--- config.mk ---
export PLATFORM = asap7
export DESIGN_NAME = seven_seg_scan_ctrl_flat
export DESIGN_NICKNAME = d
export VERILOG_FILES = /design/src/rtl/seven_seg_scan_if.sv /design/src/rtl/seven_seg_scan_ctrl.sv /design/src/flat_wrapper.sv
export SDC_FILE = /design/constraint.sdc
export NUM_CORES = 1
export LEC_CHECK = 0
export BUFFER_PORTS_ARGS = -buffer_cell BUFx2_ASAP7_75t_R
export CAP_MARGIN = 20
export CORE_MARGIN = 1.5
export CORE_UTILIZATION = 45
export CORNER = TC
export CTS_CLUSTER_DIAMETER = 10
export CTS_CLUSTER_SIZE = 10
export DETAILED_ROUTE_END_ITERATION = 10
export GPL_TIMING_DRIVEN = 0
export PLACE_DENSITY = 0.7
export REMOVE_ABC_BUFFERS = 1
export SYNTH_ARGS = -nofsm -noshare
export SYNTH_HDL_FRONTEND = slang
export SYNTH_SLANG_ARGS = --single-unit
--- constraint.sdc ---
# times in ps, capacitances in fF
create_clock -name clk -period 590 [get_ports clk]
set_input_delay 29.5 -clock clk [delete_from_list [all_inputs] [get_ports clk]]
set_output_delay 29.5 -clock clk [all_outputs]
set_load 2 [all_outputs]
--- src/rtl/seven_seg_scan_if.sv ---
// Display-scanner bus: value/control from the host side, scanned nibble and anodes back out.
interface seven_seg_scan_if #(
    parameter int unsigned NUM_DIGITS = 4
);
    logic [4*NUM_DIGITS-1:0] value_i;
    logic                    load_i;
    logic                    enable_i;
    logic                    blank_lz_i;
    logic [3:0]              nibble_o;
    logic [NUM_DIGITS-1:0]   digit_an_o;
    logic [2:0]              digit_idx_o;

    modport master (
        output value_i, load_i, enable_i, blank_lz_i,
        input  nibble_o, digit_an_o, digit_idx_o
    );

    modport slave (
        input  value_i, load_i, enable_i, blank_lz_i,
        output nibble_o, digit_an_o, digit_idx_o
    );
endinterface

--- src/rtl/seven_seg_scan_ctrl.sv ---
// Multiplexed seven-segment scanner: shadow-latched value, per-slot dead time, leading-zero
// blanking, fully registered nibble/anode/index outputs with one cycle of latency.
module seven_seg_scan_ctrl #(
    parameter int unsigned NUM_DIGITS  = 4,
    parameter int unsigned REFRESH_DIV = 50000,
    parameter int unsigned DEAD_CYC    = 1
) (
    input  logic             clk,
    input  logic             rst_n,
    seven_seg_scan_if.slave  bus
);
    localparam int unsigned DATA_W = 4 * NUM_DIGITS;
    localparam int unsigned CNT_W  = (REFRESH_DIV > 1) ? $clog2(REFRESH_DIV) : 1;
    localparam logic [CNT_W-1:0] CNT_MAX  = CNT_W'(REFRESH_DIV - 1);
    localparam logic [CNT_W-1:0] DEAD_END = CNT_W'(DEAD_CYC);
    localparam logic [2:0]       IDX_MAX  = 3'(NUM_DIGITS - 1);

    logic [DATA_W-1:0]     shadow_q, shadow_d;
    logic [CNT_W-1:0]      cnt_q, cnt_d;
    logic [2:0]            idx_q, idx_d;
    logic [3:0]            nibble_q, nibble_d;
    logic [NUM_DIGITS-1:0] an_q, an_d;
    logic [2:0]            idx_out_q, idx_out_d;
    logic [NUM_DIGITS-1:0] blank_mask;
    logic                  upper_zero;

    // Shadow register and slot/digit scan state.
    always_comb begin
        shadow_d = shadow_q;
        cnt_d    = cnt_q;
        idx_d    = idx_q;
        if (bus.load_i) begin
            shadow_d = bus.value_i;
        end
        if (!bus.enable_i) begin
            cnt_d = '0;
            idx_d = '0;
        end else if (cnt_q == CNT_MAX) begin
            cnt_d = '0;
            idx_d = (idx_q == IDX_MAX) ? 3'd0 : idx_q + 3'd1;
        end else begin
            cnt_d = cnt_q + CNT_W'(1);
        end
    end

    // Digit k is a leading zero when it and every more-significant nibble are zero.
    always_comb begin
        upper_zero = 1'b1;
        blank_mask = '0;
        for (int k = int'(NUM_DIGITS) - 1; k >= 0; k--) begin
            upper_zero    = upper_zero & (shadow_q[4*k +: 4] == 4'h0);
            blank_mask[k] = bus.blank_lz_i & upper_zero & (k != 0);
        end
    end

    always_comb begin
        nibble_d  = '0;
        an_d      = '1;
        idx_out_d = idx_q;
        for (int k = 0; k < int'(NUM_DIGITS); k++) begin
            if (idx_q == 3'(k)) begin
                nibble_d = shadow_q[4*k +: 4];
                if (bus.enable_i && (cnt_q >= DEAD_END) && !blank_mask[k]) begin
                    an_d[k] = 1'b0;
                end
            end
        end
    end

    always_ff @(posedge clk) begin
        if (!rst_n) begin
            shadow_q  <= '0;
            cnt_q     <= '0;
            idx_q     <= '0;
            nibble_q  <= '0;
            an_q      <= '1;
            idx_out_q <= '0;
        end else begin
            shadow_q  <= shadow_d;
            cnt_q     <= cnt_d;
            idx_q     <= idx_d;
            nibble_q  <= nibble_d;
            an_q      <= an_d;
            idx_out_q <= idx_out_d;
        end
    end

    assign bus.nibble_o    = nibble_q;
    assign bus.digit_an_o  = an_q;
    assign bus.digit_idx_o = idx_out_q;
endmodule

--- src/flat_wrapper.sv ---
// flat-port wrapper written by rule: the top's interface ports become plain ports
module seven_seg_scan_ctrl_flat 
#(
    parameter int unsigned NUM_DIGITS  = 4,
    parameter int unsigned REFRESH_DIV = 50000,
    parameter int unsigned DEAD_CYC    = 1
)
  (clk, rst_n, bus_value_i, bus_load_i, bus_enable_i, bus_blank_lz_i, bus_nibble_o, bus_digit_an_o, bus_digit_idx_o);
  seven_seg_scan_if #(.NUM_DIGITS(NUM_DIGITS)) bus_i ();
  input  logic clk;
  input  logic rst_n;
  input wire logic [$bits(bus_i.value_i)-1:0] bus_value_i;
  input wire logic [$bits(bus_i.load_i)-1:0] bus_load_i;
  input wire logic [$bits(bus_i.enable_i)-1:0] bus_enable_i;
  input wire logic [$bits(bus_i.blank_lz_i)-1:0] bus_blank_lz_i;
  output wire logic [$bits(bus_i.nibble_o)-1:0] bus_nibble_o;
  output wire logic [$bits(bus_i.digit_an_o)-1:0] bus_digit_an_o;
  output wire logic [$bits(bus_i.digit_idx_o)-1:0] bus_digit_idx_o;
  assign bus_i.value_i = bus_value_i;
  assign bus_i.load_i = bus_load_i;
  assign bus_i.enable_i = bus_enable_i;
  assign bus_i.blank_lz_i = bus_blank_lz_i;
  assign bus_nibble_o = bus_i.nibble_o;
  assign bus_digit_an_o = bus_i.digit_an_o;
  assign bus_digit_idx_o = bus_i.digit_idx_o;
  seven_seg_scan_ctrl #(.NUM_DIGITS(NUM_DIGITS), .REFRESH_DIV(REFRESH_DIV), .DEAD_CYC(DEAD_CYC)) u_core (.clk(clk), .rst_n(rst_n), .bus(bus_i));
endmodule
--- asap7_excerpts/config.mk ---
# From asap7/config.mk (excerpt)
# A value set with ?= is a default, which the design's own settings replace.
export DONT_USE_CELLS          = *x1p*_ASAP7* *xp*_ASAP7*
export DONT_USE_CELLS          += SDF* ICG*
export IO_PLACER_H             ?= M4
export IO_PLACER_V             ?= M5
export MIN_ROUTING_LAYER       ?= M2
export MIN_CLK_ROUTING_LAYER   ?= M4
export MAX_ROUTING_LAYER       ?= M7
--- asap7_excerpts/tech.lef ---
# From asap7/lef/asap7_tech_1x_201209.lef (excerpt)
LAYER M2
  TYPE ROUTING ;
  DIRECTION HORIZONTAL ;
  WIDTH 0.018 ;
  PITCH 0.045 0.036 ;
END M2
LAYER M3
  TYPE ROUTING ;
  DIRECTION VERTICAL ;
  PITCH 0.036 ;
  WIDTH 0.018 ;
END M3
LAYER M4
  TYPE ROUTING ;
  DIRECTION HORIZONTAL ;
  PITCH 0.048 ;
  WIDTH 0.024 ;
END M4
LAYER M5
  TYPE ROUTING ;
  DIRECTION VERTICAL ;
  PITCH 0.048 ;
  WIDTH 0.024 ;
END M5
LAYER M6
  TYPE ROUTING ;
  DIRECTION HORIZONTAL ;
  PITCH 0.064 ;
  WIDTH 0.032 ;
END M6
LAYER M7
  TYPE ROUTING ;
  DIRECTION VERTICAL ;
  PITCH 0.064 ;
  WIDTH 0.032 ;
  TYPE ROUTING ;
  DIRECTION VERTICAL ;
END M7
# From asap7/lef/asap7sc7p5t_28_R_1x_220121a.lef (excerpt)
SITE asap7sc7p5t
  CLASS CORE ;
  SIZE 0.054 BY 0.270 ;
END asap7sc7p5t
--- asap7_excerpts/setRC.tcl ---
# From asap7/setRC.tcl (excerpt)
# Resistance in kohm and capacitance in fF, per um of wire. Final timing uses extracted values instead.
set_layer_rc -layer M2 -resistance 4.62311E-02 -capacitance 1.84542E-01
set_layer_rc -layer M3 -resistance 3.63251E-02 -capacitance 1.53955E-01
set_layer_rc -layer M4 -resistance 2.03083E-02 -capacitance 1.89434E-01
set_layer_rc -layer M5 -resistance 1.93005E-02 -capacitance 1.71593E-01
set_layer_rc -layer M6 -resistance 1.18619E-02 -capacitance 1.76146E-01
set_layer_rc -layer M7 -resistance 1.25311E-02 -capacitance 1.47030E-01
set_wire_rc -signal -resistance 3.23151E-02 -capacitance 1.73323E-01
set_wire_rc -clock -resistance 5.13971E-02 -capacitance 1.44549E-01
--- asap7_excerpts/cells.lib ---
/* An excerpt, not the whole library; the values are those that the flow read. It holds, for a
   selection of cell families, the type with the most total area after synthesis of the first run.
   It also covers part of the worst setup path after layout of the first run. Some of that path's
   arcs have their delay table, with only the index points near the path's slews and loads. Of an
   arc's conditions, only those that set its delay on the path are kept. Further tables are
   examples, with their first few index points only. All files have the units and conditions of the
   first. Everything else is left out. */
/* asap7/lib/NLDM/asap7sc7p5t_INVBUF_RVT_TT_nldm_220122.lib.gz */
library (asap7sc7p5t_INVBUF_RVT_TT_nldm_211120) {
  delay_model : table_lookup;
  capacitive_load_unit (1,ff);
  leakage_power_unit : "1pW";
  time_unit : "1ps";
  voltage_unit : "1V";
  input_threshold_pct_fall : 50;
  input_threshold_pct_rise : 50;
  nom_temperature : 25;
  nom_voltage : 0.7;
  output_threshold_pct_fall : 50;
  output_threshold_pct_rise : 50;
  slew_lower_threshold_pct_fall : 10;
  slew_lower_threshold_pct_rise : 10;
  slew_upper_threshold_pct_fall : 90;
  slew_upper_threshold_pct_rise : 90;
  operating_conditions (PVT_0P7V_25C) {
    process : 1;
    temperature : 25;
    voltage : 0.7;
  }
  cell (INVx1_ASAP7_75t_R) {
    area : 0.04374;
    leakage_power () {
      value : 51.1588;
    }
    pin (Y) {
      direction : output;
      function : "!A";
    }
    pin (A) {
      direction : input;
      capacitance : 0.619928;
    }
  }
}
/* asap7/lib/NLDM/asap7sc7p5t_OA_RVT_TT_nldm_211120.lib.gz */
library (asap7sc7p5t_OA_RVT_TT_nldm_211120) {
  cell (OA211x2_ASAP7_75t_R) {
    area : 0.11664;
    leakage_power () {
      value : 158.446;
    }
    pin (Y) {
      direction : output;
      function : "(A1 * B * C) + (A2 * B * C)";
    }
    pin (A1) {
      direction : input;
      capacitance : 0.488092;
    }
    pin (A2) {
      direction : input;
      capacitance : 0.516908;
    }
    pin (B) {
      direction : input;
      capacitance : 0.393812;
    }
    pin (C) {
      direction : input;
      capacitance : 0.404454;
    }
  }
}
/* asap7/lib/NLDM/asap7sc7p5t_SEQ_RVT_TT_nldm_220123.lib */
library (asap7sc7p5t_SEQ_RVT_TT_nldm_220123) {
  lu_table_template (delay_template_7x7) {
    variable_1 : input_net_transition;
    variable_2 : total_output_net_capacitance;
  }
  power_lut_template (passive_power_template_7x1) {
    variable_1 : input_transition_time;
  }
  cell (DFFHQNx1_ASAP7_75t_R) {
    area : 0.2916;
    leakage_power () {
      value : 229.737;
    }
    pin (QN) {
      direction : output;
      function : "IQN";
      timing () {
        related_pin : "CLK";
        timing_sense : non_unate;
        timing_type : rising_edge;
        cell_fall (delay_template_7x7) {
          index_1 ("40, 80");
          index_2 ("5.76, 11.52, 23.04");
          values ( \
            "82.014, 102.663, 140.816", \
            "89.7627, 110.403, 148.556" \
          );
        }
      }
    }
    pin (CLK) {
      direction : input;
      capacitance : 0.474736;
      internal_power () {
        when : "(!D * !QN)";
        fall_power (passive_power_template_7x1) {
          index_1 ("5, 10, 20");
          values ( \
            "0.573837, 0.570405, 0.564506" \
          );
        }
      }
    }
    pin (D) {
      direction : input;
      capacitance : 0.558822;
    }
    ff (IQN,IQNN) {
      clocked_on : "CLK";
      next_state : "!D";
    }
  }
}
/* asap7/lib/NLDM/asap7sc7p5t_SIMPLE_RVT_TT_nldm_211120.lib.gz */
library (asap7sc7p5t_SIMPLE_RVT_TT_nldm_211120) {
  lu_table_template (delay_template_7x7_x1) {
    variable_1 : input_net_transition;
    variable_2 : total_output_net_capacitance;
  }
  cell (AND2x2_ASAP7_75t_R) {
    area : 0.08748;
    leakage_power () {
      value : 149.786;
    }
    pin (Y) {
      direction : output;
      function : "(A * B)";
      timing () {
        related_pin : "B";
        timing_sense : positive_unate;
        timing_type : combinational;
        cell_rise (delay_template_7x7_x1) {
          index_1 ("10, 20, 40");
          index_2 ("1.44, 2.88, 5.76");
          values ( \
            "21.042, 24.6474, 30.9179", \
            "24.0901, 27.6689, 33.958", \
            "29.1856, 32.8519, 39.2134" \
          );
        }
      }
    }
    pin (A) {
      direction : input;
      capacitance : 0.483326;
    }
    pin (B) {
      direction : input;
      capacitance : 0.526322;
    }
  }
  cell (NAND2x1_ASAP7_75t_R) {
    area : 0.08748;
    leakage_power () {
      value : 91.2355;
    }
    pin (Y) {
      direction : output;
      function : "(!A) + (!B)";
    }
    pin (A) {
      direction : input;
      capacitance : 0.990183;
    }
    pin (B) {
      direction : input;
      capacitance : 0.990331;
    }
  }
  cell (OR3x1_ASAP7_75t_R) {
    area : 0.08748;
    pin (Y) {
      direction : output;
      function : "(A) + (B) + (C)";
      timing () {
        related_pin : "A";
        timing_sense : positive_unate;
        timing_type : combinational;
        cell_fall (delay_template_7x7_x1) {
          index_1 ("20, 40, 80");
          index_2 ("5.76, 11.52");
          values ( \
            "49.4658, 68.614", \
            "55.0552, 74.2353", \
            "63.8639, 83.2008" \
          );
        }
      }
    }
    pin (A) {
      direction : input;
      capacitance : 0.591509;
    }
    pin (B) {
      direction : input;
      capacitance : 0.553062;
    }
    pin (C) {
      direction : input;
      capacitance : 0.553348;
    }
  }
  cell (OR4x2_ASAP7_75t_R) {
    area : 0.11664;
    pin (Y) {
      direction : output;
      function : "(A) + (B) + (C) + (D)";
      timing () {
        related_pin : "A";
        timing_sense : positive_unate;
        timing_type : combinational;
        cell_fall (delay_template_7x7_x1) {
          index_1 ("40, 80, 160");
          index_2 ("5.76, 11.52, 23.04");
          values ( \
            "61.3299, 73.3455, 94.0217", \
            "72.1486, 84.2366, 104.947", \
            "88.0862, 100.413, 121.545" \
          );
        }
      }
    }
    pin (A) {
      direction : input;
      capacitance : 0.594252;
    }
    pin (B) {
      direction : input;
      capacitance : 0.551577;
    }
    pin (C) {
      direction : input;
      capacitance : 0.548324;
    }
    pin (D) {
      direction : input;
      capacitance : 0.565738;
    }
  }
  cell (XOR2x2_ASAP7_75t_R) {
    area : 0.16038;
    pin (Y) {
      direction : output;
      function : "(A * !B) + (!A * B)";
      timing () {
        related_pin : "B";
        timing_sense : negative_unate;
        timing_type : combinational;
        when : "A";
        cell_rise (delay_template_7x7_x1) {
          index_1 ("40, 80");
          index_2 ("1.44, 2.88");
          values ( \
            "43.6157, 47.4716", \
            "52.0016, 55.7896" \
          );
        }
      }
    }
    pin (A) {
      direction : input;
      capacitance : 0.920837;
    }
    pin (B) {
      direction : input;
      capacitance : 0.972031;
    }
  }
}
### Word level (Yosys, flattened, before mapping)

Cells that the tools add are included.

* add/sub/neg operators: 2
* magnitude comparators: 1
* equal/unequal tests: 4
* muxes and demuxes: 9
* bitwise logic cells: 7
* reduce and logical (&&, ||, !) cells: 17

Operators by type and width (number)
* 16-bit by 1-bit adder with 16-bit output, second input constant: 1
* 16-bit == test, second input constant: 1
* 16-bit by 1-bit greater-or-equal comparator with 1-bit output, second input constant: 1
* 4-bit two-way mux: 4
* 4-bit zero test: 3
* 2-bit AND reduction: 5
* 3-bit by 2-bit == test with 1-bit output, second input constant: 2
* 1-bit AND: 5
* 1-bit logical AND: 4
* 1-bit two-way mux: 4
* 3-bit by 1-bit adder with 3-bit output, second input constant: 1
* 3-bit by 1-bit == test with 1-bit output, second input constant: 1
* 1-bit zero test: 3
* 3-bit zero test: 1
* 3-bit two-way mux: 1
* 3-bit OR reduction: 1
* 1-bit inverter: 2

* register bits: 46
* input bits: 21
* output and inout port bits: 11
* word-level logic and storage cells: 49

### Longest topological paths before layout

Gate-level depths: netlist of the first run.

* word-level depth: 7
* depth in mapped cells: 6
* gate-level depth less buffers: 4

### Worst setup path after synthesis of the first run

Ideal clock, no wire load.

* path kind: flip-flop to flip-flop
* from: register u_core.cnt_q[1]
* to: register u_core.cnt_q[12]
* library setup time: 17.3 ps
* arrival time: 230.2 ps
* data required time: 572.7 ps
* path slack: 342.6 ps
* stages on the path, launching flop included: 7
* buffers on the path: 2
* clock period less this slack: 247.4 ps
* path through: DFFHQNx1 -> BUFx6f -> OR4x2 -> BUFx6f -> OR3x1 -> XOR2x2 -> AND2x2

* word-level cells in the longest chain between the ends: 2
* elaborated cells between the ends (all ways): 3
* classes of those cells: add/sub (1); eq/ne (1); reduce/logical (1)

RTL lines
* from (decl): line seven_seg_scan_ctrl.sv:19 `logic [CNT_W-1:0] cnt_q, cnt_d;`
* from (signal assigned): line seven_seg_scan_ctrl.sv:80 `cnt_q <= cnt_d;`
* branches (longest 2 deep; another with 16-bit by 1-bit adder with 16-bit output)

Several ways; the timed one is not identified.
A chain may end at the register's enable or synchronous reset.

### Worst setup path in the final report of the first run

* from: register u_core.cnt_q[0]
* to: register u_core.cnt_q[10]

The elaborated chain is that of the path after synthesis.

### Use of the excerpt's cells after synthesis of the first run

Cells by type
* DFFHQNx1: number 46, area 13.414 um^2
* OA211x2: number 27, area 3.149 um^2
* NAND2x1: number 32, area 2.799 um^2
* AND2x2: number 13, area 1.137 um^2
* INVx1: number 25, area 1.094 um^2
* OR3x1: number 8, area 0.700 um^2
* XOR2x2: number 4, area 0.642 um^2
* OR4x2: number 1, area 0.117 um^2
* types not in the excerpt (17): number 64, area 6.619 um^2
* all cells: number 220, area 29.670 um^2

### Worst setup path after layout of the first run, arc by arc

Extracted parasitics: loads include the wires, and delays are computed at the effective capacitance, not at the whole load.

* path kind: flip-flop to flip-flop
* launch clock arrival: 55.8 ps

Arcs
* DFFHQNx1: timing arc CLK to QN, edge in and out rise to fall, input wire delay 0.0 ps, input slew 42.4 ps, fanout 7, output load 6.32 fF, arc delay 84.2 ps
* OR4x2: timing arc A to Y, edge in and out fall to fall, input wire delay 0.6 ps, input slew 58.6 ps, fanout 11, output load 8.89 fF, arc delay 72.1 ps
* OR3x1: timing arc A to Y, edge in and out fall to fall, input wire delay 1.5 ps, input slew 46.7 ps, fanout 8, output load 7.18 fF, arc delay 60.6 ps
* XOR2x2: timing arc B to Y, edge in and out fall to rise, input wire delay 1.5 ps, input slew 57.9 ps, fanout 1, output load 0.69 fF, arc delay 45.4 ps
* AND2x2: timing arc B to Y, edge in and out rise to rise, input wire delay 0.0 ps, input slew 10.4 ps, fanout 1, output load 0.60 fF, arc delay 19.1 ps

* arrival time: 340.7 ps
* data required time: 635.8 ps
* path slack: 295.1 ps

==> results of run 1 <==
==> repair_timing <==
item / CTS / global route
setup buffers: 0 / 0
hold buffers: 17 / 0
gates resized for setup: 0 / 0
hold endpoints to repair: 17 / 0
==> stage by stage <==
| stage | hold WS [ps] | utilization, % | power [uW] | cells | area (sq um) |
|---|---|---|---|---|---|
| 6_report | 13.2 | 55.2 | 186 | 321 | 35.0 |
| 2_1_floorplan | 32.6 | - | 110 | 207 | 28.5 |
| 3_3_place_gp | 64.9 | 51.1 | 115 | 296 | 32.4 |
| 5_1_grt | 7.77 | 55.2 | 191 | 321 | 35.0 |
| 3_5_place_dp | 65.0 | 51.1 | 115 | 296 | 32.4 |
| 4_1_cts | 11.8 | 55.2 | 187 | 321 | 35.0 |
==> registers in the layout, summed over array words and instances (netlist names) <==
signal and count:
u_core.bus.nibble_o 4, u_core.shadow_q 16, u_core.bus.digit_idx_o 3, u_core.idx_out_d 3
u_core.cnt_q 16, u_core.bus.digit_an_o 4
==> per-layer routing <==
metal  wire length [um]  vias to the layer above  GRT usage (%)
M1                    -                      839              -
M2                  205                     1012           11.0
M3                  211                       63           8.30
M4                   24                       23           1.66
M5                   20                        0           1.88
M6                    0                        0              0
M7                    0                        -              0
==> cells in the final DEF (no fill, tap or decap) <==
master,instances
AND2x2,13
AND3x1,12
AND3x2,2
AND4x1,3
AND5x1,5
AO31x2,1
AOI21x1,2
BUFx2,53
BUFx24,2
DFFHQNx1,46
INVx1,25
INVx3,1
NAND2x1,32
NOR2x1,3
NOR3x1,2
OA211x2,27
OA21x2,3
OAI21x1,6
OR2x2,2
OR2x4,1
OR3x1,8
OR4x1,7
OR4x2,1
OR5x1,2
XOR2x2,4
==> worst register-to-register path, stage delays in order (launching register included) <==
cell and delay, ps:
DFFHQNx1 84, OR4x2 73, OR3x1 62, XOR2x2 47
AND2x2 19
==> logic make-up after synthesis <==
kind of cell,after synthesis,share of synthesized area [%]
compound gates,39,15.6
simple gates,93,29.4
buf+inv,38,7.67
flops,46,45.2
xor+xnor,4,2.16
==> where the power goes <==
group | total, uW | internal, uW | switching, uW
Combinational | 15.5 | 9.29 | 6.14
Clock | 73.9 | 42.9 | 31.0
Sequential | 97.0 | 94.2 | 2.74
Total | 186 | 146 | 39.9
==> worst paths after layout <==
check,to,startpoint,cells past startpoint,slack (ps)
worst max register to register,u_core.cnt_q[10],u_core.cnt_q[0],4,295
worst max-delay path,u_core.cnt_q[10],u_core.cnt_q[0],4,295
worst min-delay path,u_core.shadow_q[2],bus_value_i[2],3,13
worst min register to register,u_core.cnt_q[7],u_core.cnt_q[7],2,67
==> layout make-up <==
class | count | area, sq um | area share, %
Clock buffer | 7 | 1.24 | 3.54
Clock inverter | 1 | 0.0729 | 0.208
Inverter | 25 | 1.09 | 3.13
Multi-Input combinational cell | 136 | 14.0 | 40.0
Sequential cell | 46 | 13.4 | 38.3
Tap cell | 58 | 1.69 | 4.83
Timing Repair Buffer | 48 | 3.50 | 10.0
==> impl_results.md, run 1 <==
* Worst slew margin at 19.5%
* Fill cell count at 339
* Sequential fraction of the synthesis area at 45.2%
* Post-synthesis cell count at 220
* Synth area leaders: DFFHQNx1 45%, OA211x2 11%, NAND2x1 9.4%
* Post-DP HPWL at 337 um
* Post-synth top cells: 46 x DFFHQNx1, 32 x NAND2x1, 27 x OA211x2
* PortBufs at 31
* Root buffer cell: BUFx2
* PwrDens at 5330 nW/um^2
* CTS tree: built
* Share of post-route cells with drive strength above 1 at 41.8%
* Yosys reg bits at 46
* Latest clock arrival within the worst-skew pair at 56 ps
* Die area at 124 sq um
* GRT Residual Overflow at 0
* Gr usage total at 4.67%
* Max cap viols at 0
* Count of cell types in the netlist at 25
* Num CTS Buffers at 5
* CP Max Fanout at 11
* Routed wire per std cell at 1.44 um
* CP Capture Type: register
* Dominant cell type by area after synthesis: DFFHQNx1
* Worst path slowest cell: DFFHQNx1
* Critical Path RT at 636 ps
* Post-synth ARST share at 0%
* CP Launch Type: register
* Clock Tree Buf Depth at 2
* Buf/Inv on CP at 0
* Slew Viols, Final at 0
* Cell Area, Synth at 29.7 sq um
* CP delay by family, top: simple AND/OR/NAND/NOR gates
* Syn Area/Cell at 0.135 sq um
* Die X at 11.1 um
* Most common cell in the netlist: DFFHQNx1
* CORE AREA at 63.4 sq um
* Chip Height at 11.1 um
* Detail Route Antenna Nets at 0
* WS Path Type: register to register
* DR iter-0 viols at 54
* Final Cycle Share at 50.0%
* Setup Skew at 5.36 ps
* Area Growth Syn to Fin at 17.9%
* RSZ-0062 raised after global routing: no
* Antenna cells at 0
* Slowest stage delay, CP at 84 ps
* P_leak at 0.0306 uW
* Critical-path cell list: OR4x2 -> OR3x1 -> XOR2x2 -> AND2x2
* GP Congestion at 0.500
* CTS Sinks at 46
* Core Rows at 29
* Peak supply drop at 1.71 mV
* Starting Density at 46.8%
* Syn. warnings at 1
* Largest net degree at the start of global routing at 33
* Fmax at 3390 MHz
* Final #Nets at 283
* Vias in the first global route at 1766
* Status: finished clean
* TNS Setup at 0 ps
* Tightest Pin Transition at 258 ps
* Yosys top cell area share at 45.2%
* # IOs at 32
* Clk slew on worst S/H paths at 45 ps
* Final setup vio count at 0
* Pre-antenna DRT Iters at 4
* Final Hold Viols at 0
* Final Critical Period at 295 ps
* Hold/Removal Path Class: input port to register
* Dominant synthesized flop cell: DFFHQNx1
* Via density at 6.03
* Final worst-path setup slack at 295 ps
* Residual DRC count at 0
* DRT Wirelength at 461 um
* First-pass GRT wire length at 763 um
* Total number of vias at 1937
* Htree depth at 2
* CP arrival at 341 ps
* Pre-CTS WS at 300 ps
(Power assumes the default switching activity.)
==> run 2: changes to the inputs <==
--- a/config.mk
+++ b/config.mk
@@ -14,7 +14,7 @@
 export CTS_CLUSTER_SIZE = 10
 export DETAILED_ROUTE_END_ITERATION = 10
 export GPL_TIMING_DRIVEN = 0
-export PLACE_DENSITY = 0.7
+export PLACE_DENSITY = 0.72
 export REMOVE_ABC_BUFFERS = 1
 export SYNTH_ARGS = -nofsm -noshare
 export SYNTH_HDL_FRONTEND = slang
==> constraint.sdc (replaced) <==
# times in ps, capacitances in fF
create_clock -name clk -period 250 [get_ports clk]
set_input_delay 12.5 -clock clk [delete_from_list [all_inputs] [get_ports clk]]
set_output_delay 12.5 -clock clk [all_outputs]
set_load 2 [all_outputs]
==> run 2 against run 1 <==
The run now ends with setup timing unresolved. Global-route usage up 0.063 points. Sequential share of layout area fell by 2.0 points. Total power increased by 100%. Clock power up 35%. Sequential cell count unchanged. Worst setup slack got worse by 300 ps. Utilization increased by 3.1 points. Cell count up 10%. Critical path depth unchanged. Non-clock buffer count is 33 higher. Combinational power grew to 2.8 times the previous value. Critical path type unchanged.
==> impl_results.md, run 2 (synthesis results as in run 1) <==
* Status: finished, violations left
* Failing checks: setup timing
* Antenna cells at 0 (unchanged)
* Pre-CTS WS at -39.8 ps (-340 ps)
* Hold depth at 4 (+1)
* DRT Wirelength at 481 um (+4.3%)
* RSZ-0062 raised after global routing: yes
* Critical Path RT at 300 ps (-336 ps)
* Final #Nets at 316 (+12%)
* Residual DRC count at 0 (unchanged)
* Pre-antenna DRT Iters at 4 (unchanged)
* Routed wire per std cell at 1.36 um (-5.4%)
* Wl on M2 at 209 um (+2.0%)
* Max cap viols at 0 (unchanged)
* Top flop regs: u_core.cnt_q x16, u_core.shadow_q x16
* Die area at 124 sq um (unchanged)
* Slew Viols, Final at 0 (unchanged)
* Worst r2r src: u_core.cnt_q[4]
* Final Hold Viols at 0 (unchanged)
* WS Path Type: register to register
* PortBufs at 31 (unchanged)
* Gr usage total at 4.73% (+0.063 points)
* Root buffer cell: BUFx2
* Vias in the first global route at 1900 (+7.6%)
* GRT Residual Overflow at 0 (unchanged)
* Setup Skew at 5.72 ps (+0.353 ps)
* CP Max Fanout at 8 (-3)
* Chip Height at 11.1 um (unchanged)
* P_leak at 0.0337 uW (+10%)
* Core Rows at 29 (unchanged)
* # IOs at 32 (unchanged)
* CTS tree: built
* Area Growth Syn to Fin at 24.7%
* CP Capture Type: register
* Worst slew margin at 20.8% (+1.3 points)
* Total number of vias at 2138 (+10%)
* PwrDens at 10100 nW/um^2 (+89%)
* CTS Sinks at 46 (unchanged)
* Clock Tree Buf Depth at 2 (unchanged)
* Hold/Removal Path Class: input port to register
* Design Power at 372 uW (+100%)
* GP Congestion at 0.498 (-0.38%)
* Largest net degree at the start of global routing at 33 (unchanged)
* Worst flop-to-flop path endpoint: u_core.cnt_q[10]
* Fmax at 4000 MHz (+18%)
* Most common cell after layout, fill and taps aside: BUFx2
* Detail Route Antenna Nets at 0 (unchanged)
* Peak supply drop at 2.57 mV (+51%)
* M4 routed wirelength at 34 um (+42%)
* Share of post-route cells with drive strength above 1 at 49.7% (+7.8 points)
* Cells on worst reg2reg path at 4 (unchanged)
* DR iter-0 viols at 45 (-17%)
* M3 Wirelength at 213 um (+0.95%)
* Reg2Reg Setup Slack at -0.09 ps (-295 ps)
* HP Start: bus_enable_i
* First-pass GRT wire length at 779 um (+2.1%)
* Htree depth at 2 (unchanged)
* Most frequent cells in the layout: 70 x BUFx2, 43 x DFFHQNx1, 32 x NAND2x1
* Hold Path End: u_core.idx_out_d[0]
* Die X at 11.1 um (unchanged)
* CP Launch Type: register
* Final Critical Period at 250 ps (-44.8 ps)
* Final setup vio count at 1 (+1)
* CP arrival at 300 ps (-40 ps)
* Tightest Pin Transition at 253 ps (-4.09 ps)
* Final Cycle Share at 100% (+50 points)
* Via density at 6.04 (about the same)
* Num CTS Buffers at 5 (unchanged)
* Clk slew on worst S/H paths at 43 ps (-2 ps)
* CORE AREA at 63.4 sq um (unchanged)
* Post-DP HPWL at 330 um (-2.0%)
* Latest clock arrival within the worst-skew pair at 56 ps (about the same)
* Starting Density at 46.8% (unchanged)
* Final worst-path setup slack at -0.0872 ps (-295 ps)
==> run 2: changes by cell type in the layout (fill, tap and decap cells not counted) <==
| cell | change |
|---|---|
| DFFHQNx2 | +3 |
| DFFHQNx1 | -3 |
| BUFx3 | +16 |
| OR3x1 | -1 |
| INVx3 | +1 |
| BUFx24 | -2 |
| INVx5 | +1 |
| BUFx2 | +17 |
| OR3x2 | +1 |
==> run 2: how the worst max path moves through the flow <==
stage | startpoint | to | slack, ps | cells after the start
6_report | u_core.cnt_q[4] | u_core.cnt_q[10] | -0.09 | 4
5_1_grt | u_core.cnt_q[4] | u_core.cnt_q[10] | -5 | 4
4_1_cts | u_core.cnt_q[1] | u_core.cnt_q[10] | -9 | 4
3_5_place_dp | u_core.cnt_q[0] | u_core.cnt_q[10] | -40 | 4
3_3_place_gp | u_core.cnt_q[0] | u_core.cnt_q[10] | -40 | 4
2_1_floorplan | u_core.cnt_q[0] | u_core.cnt_q[10] | -24 | 4
==> run 2: through the flow <==
stage	hold WS [ps]	std cells	util, %	area, sq um	setup TNS (ps)
floorplan	15.6	207	-	28.5	-51.5
global placement	47.9	296	51.1	32.4	-166
detailed placement	48.1	296	51.1	32.4	-177
CTS	1.53	346	57.2	36.3	-9.20
global route	0.604	354	58.3	37.0	-20.6
finish	2.25	354	58.3	37.0	-0.0872
==> run 2: what timing repair did <==
action	in CTS	in global routing
hold buffers	34	0
gates resized for setup	4	0
hold endpoints to repair	24	0
setup endpoints to repair	13	11
pin swaps	2	5
setup buffers	8	8
==> run 2: layout make-up <==
type / instances / area, sq um
clock buffers: 5 / 0.365
clock inverters: 3 / 0.248
fillers: 336 / 26.4
inverters: 25 / 1.09
multi-input cells: 136 / 14.0
flip-flops and latches: 46 / 13.5
well taps: 58 / 1.69
repair buffers: 81 / 6.14
==> run 2: per-layer routing <==
metal | global-route usage [%] | vias to the layer above | part of all wire, %
M1 | - | 905 | -
M2 | 11.1 | 1120 | 43
M3 | 8.00 | 92 | 44
M4 | 1.62 | 21 | 7.1
M5 | 2.55 | 0 | 5.0
M6 | 0 | 0 | 0
M7 | 0 | - | 0
==> run 2: report_power, final <==
group          internal (uW)  switching (uW)
logic                   26.7            16.6
clock network           26.6            73.8
registers                223            5.64
==> run 2: critical path: stages, from the launching register on <==
cell      delay [ps]
DFFHQNx1          77
OR4x1             55
OR3x2             53
XOR2x2            39
AND2x2            19
==> run 3: changes to the inputs <==
--- a/config.mk
+++ b/config.mk
@@ -14,7 +14,7 @@
 export CTS_CLUSTER_SIZE = 10
 export DETAILED_ROUTE_END_ITERATION = 10
 export GPL_TIMING_DRIVEN = 0
-export PLACE_DENSITY = 0.72
+export PLACE_DENSITY = 0.69
 export REMOVE_ABC_BUFFERS = 1
 export SYNTH_ARGS = -nofsm -noshare
 export SYNTH_HDL_FRONTEND = slang
==> run 3 against run 2 <==
The flow now finishes without violations. Fmax up 0.92%. Sequential share of layout area down 0.76 points. Worst hold slack better by 0.27 ps. Design area up 2.1%. Combinational power up 0.9%. Clock skew down 0.31 ps. Global-route usage up 0.35 points. Total power up 20%. Worst setup slack better by 2.3 ps. Critical path depth unchanged. Via count down 2.9%. Register-to-register slack better by 2 ps. Largest power group unchanged. Highest routed layer unchanged.
==> impl_results.md, run 3 (synthesis results as in run 1) <==
* Status: finished clean
* Gr usage total at 5.08% (+0.35 points)
* Worst slew margin at 20.5% (-0.25 points)
* Share of post-route cells with drive strength above 1 at 49.7% (unchanged)
* # IOs at 32 (unchanged)
* Fmax at 4040 MHz (+0.92%)
* Total number of vias at 2075 (-2.9%)
* Die area at 124 sq um (unchanged)
* Tightest Pin Transition at 254 ps (+0.815 ps)
* Setup Skew at 5.41 ps (-0.309 ps)
* Top flop regs: u_core.cnt_q x16, u_core.shadow_q x16
* Core Rows at 29 (unchanged)
* Pre-antenna DRT Iters at 3 (-1)
* Switching share of power at 21.6% (-4.2 points)
* Latest clock arrival within the worst-skew pair at 56 ps (about the same)
* Chip Height at 11.1 um (unchanged)
* Internal at 351 uW (+27%)
* Final #Nets at 316 (unchanged)
* Final worst-path setup slack at 2.19 ps (+2.27 ps)
* Design Power at 447 uW (+20%)
* TNS Setup at 0 ps (+0.0872 ps)
* Clk pwr share at 39.2% (+12 points)
* First-pass GRT wire length at 827 um (+6.2%)
* Slew Viols, Final at 0 (unchanged)
* Peak supply drop at 4.18 mV (+63%)
* CTS Sinks at 46 (unchanged)
* Antenna cells at 0 (unchanged)
* Starting Density at 46.8% (unchanged)
* PortBufs at 31 (unchanged)
* Htree depth at 2 (unchanged)
* WS Path Type: register to register
* Final Hold Viols at 0 (unchanged)
* Via density at 5.86 (-2.9%)
* Final setup vio count at 0 (-1)
* CP Launch Type: register
* Combinational power share at 9.8% (-1.8 points)
* Final non-filler cell total at 354 (unchanged)
* M3 Wirelength at 234 um (+9.9%)
* Final Cycle Share at 99.1% (-0.91 points)
* CTS tree: built
* Hold/Removal Path Class: input port to register
* NetSw at 96.8 uW (+0.74%)
* Reg power frac at 51.1% (-10 points)
* Critical Path RT at 295 ps (-5 ps)
* DR iter-0 viols at 55 (+22%)
* Clk slew on worst S/H paths at 42 ps (about the same)
* Area Growth Syn to Fin at 27.3%
* Residual DRC count at 0 (unchanged)
* CORE AREA at 63.4 sq um (unchanged)
* Placed insts at 296 (unchanged)
* Hold depth at 4 (unchanged)
* Max cap viols at 0 (unchanged)
* Clock Tree Buf Depth at 2 (unchanged)
* Most common cell after layout, fill and taps aside: BUFx2
* PwrDens at 11800 nW/um^2 (+18%)
* Post-DP HPWL at 335 um (+1.4%)
* Num CTS Buffers at 5 (unchanged)
* DRT Wirelength at 515 um (+7.1%)
* Vias in the first global route at 1972 (+3.8%)
* Wl on M2 at 227 um (+8.6%)
* Detail Route Antenna Nets at 0 (unchanged)
* M4 routed wirelength at 32 um (-5.9%)
* P_leak at 0.0351 uW (+3.9%)
* RSZ-0062 raised after global routing: yes
* Cells on worst reg2reg path at 4 (unchanged)
* GRT Residual Overflow at 0 (unchanged)
* Final Critical Period at 248 ps (-2.27 ps)
* CP Max Fanout at 8 (unchanged)
* Routed wire per std cell at 1.45 um (+7.1%)
* Largest net degree at the start of global routing at 33 (unchanged)
* CP arrival at 293 ps (-7 ps)
* CP Capture Type: register
* Fin Hold WS at 2.52 ps (+0.273 ps)
* GP Congestion at 0.498 (about the same)
* Pre-CTS WS at -40.0 ps (-0.226 ps)
* Most frequent cells in the layout: 70 x BUFx2, 43 x DFFHQNx1, 32 x NAND2x1
* Root buffer cell: BUFx2
* Die X at 11.1 um (unchanged)
-- run 3: per-stage QoR --
stage	utilization [%]	cell area, sq um
after floorplan	-	28.5
after global placement	51.1	32.4
after detailed placement	51.1	32.4
after CTS	58.4	37.1
after global routing	59.6	37.8
final	59.6	37.8
-- run 3: final cells by class --
class / count / area, sq um
timing repair buffer: 80 / 6.11
multi-input combinational: 137 / 14.1
fill: 348 / 25.6
sequential: 46 / 13.5
tap: 58 / 1.69
inverter: 25 / 1.09
clock inverter: 1 / 0.0729
clock buffer: 7 / 1.24
-- run 3: critical path: stages, from the launching register on --
cell and delay (ps):
DFFHQNx1 69, OR4x2 57, OR3x2 51, XOR2x2 39, AND2x2 19
-- run 3: worst paths after layout --
kind                                       from  slack, ps             endpoint
worst max-delay path            u_core.cnt_q[2]          2     u_core.cnt_q[10]
worst min-delay path               bus_enable_i          3  u_core.idx_out_d[0]
worst min register to register  u_core.cnt_q[7]         68      u_core.cnt_q[7]
worst max register to register  u_core.cnt_q[2]          2     u_core.cnt_q[10]
-- run 3: power by group through the flow --
| stage | clock network [uW] | logic (uW) | registers (uW) |
|---|---|---|---|
| after floorplan | 0 | 22.2 | 238 |
| after global placement | 0 | 31.6 | 239 |
| after detailed placement | 0 | 32.0 | 239 |
| after CTS | 176 | 43.4 | 228 |
| after global routing | 181 | 46.1 | 229 |
| final | 175 | 43.7 | 228 |
-- run 3: repair_timing --
item / 4_1_cts / 5_1_grt
gates cloned: 0 / 1
hold endpoints to repair: 24 / 0
gates resized for setup: 5 / 0
setup buffers: 8 / 7
endpoints found under the setup margin: 13 / 12
hold buffers: 34 / 0
pin swaps: 4 / 4
-- run 3: routing by layer --
metal	global-route usage, %	vias up	part of all wire, %
M1	-	908	-
M2	11.4	1068	44
M3	9.81	80	45
M4	1.72	19	6.2
M5	1.78	0	3.7
M6	0	0	0
M7	0	-	0
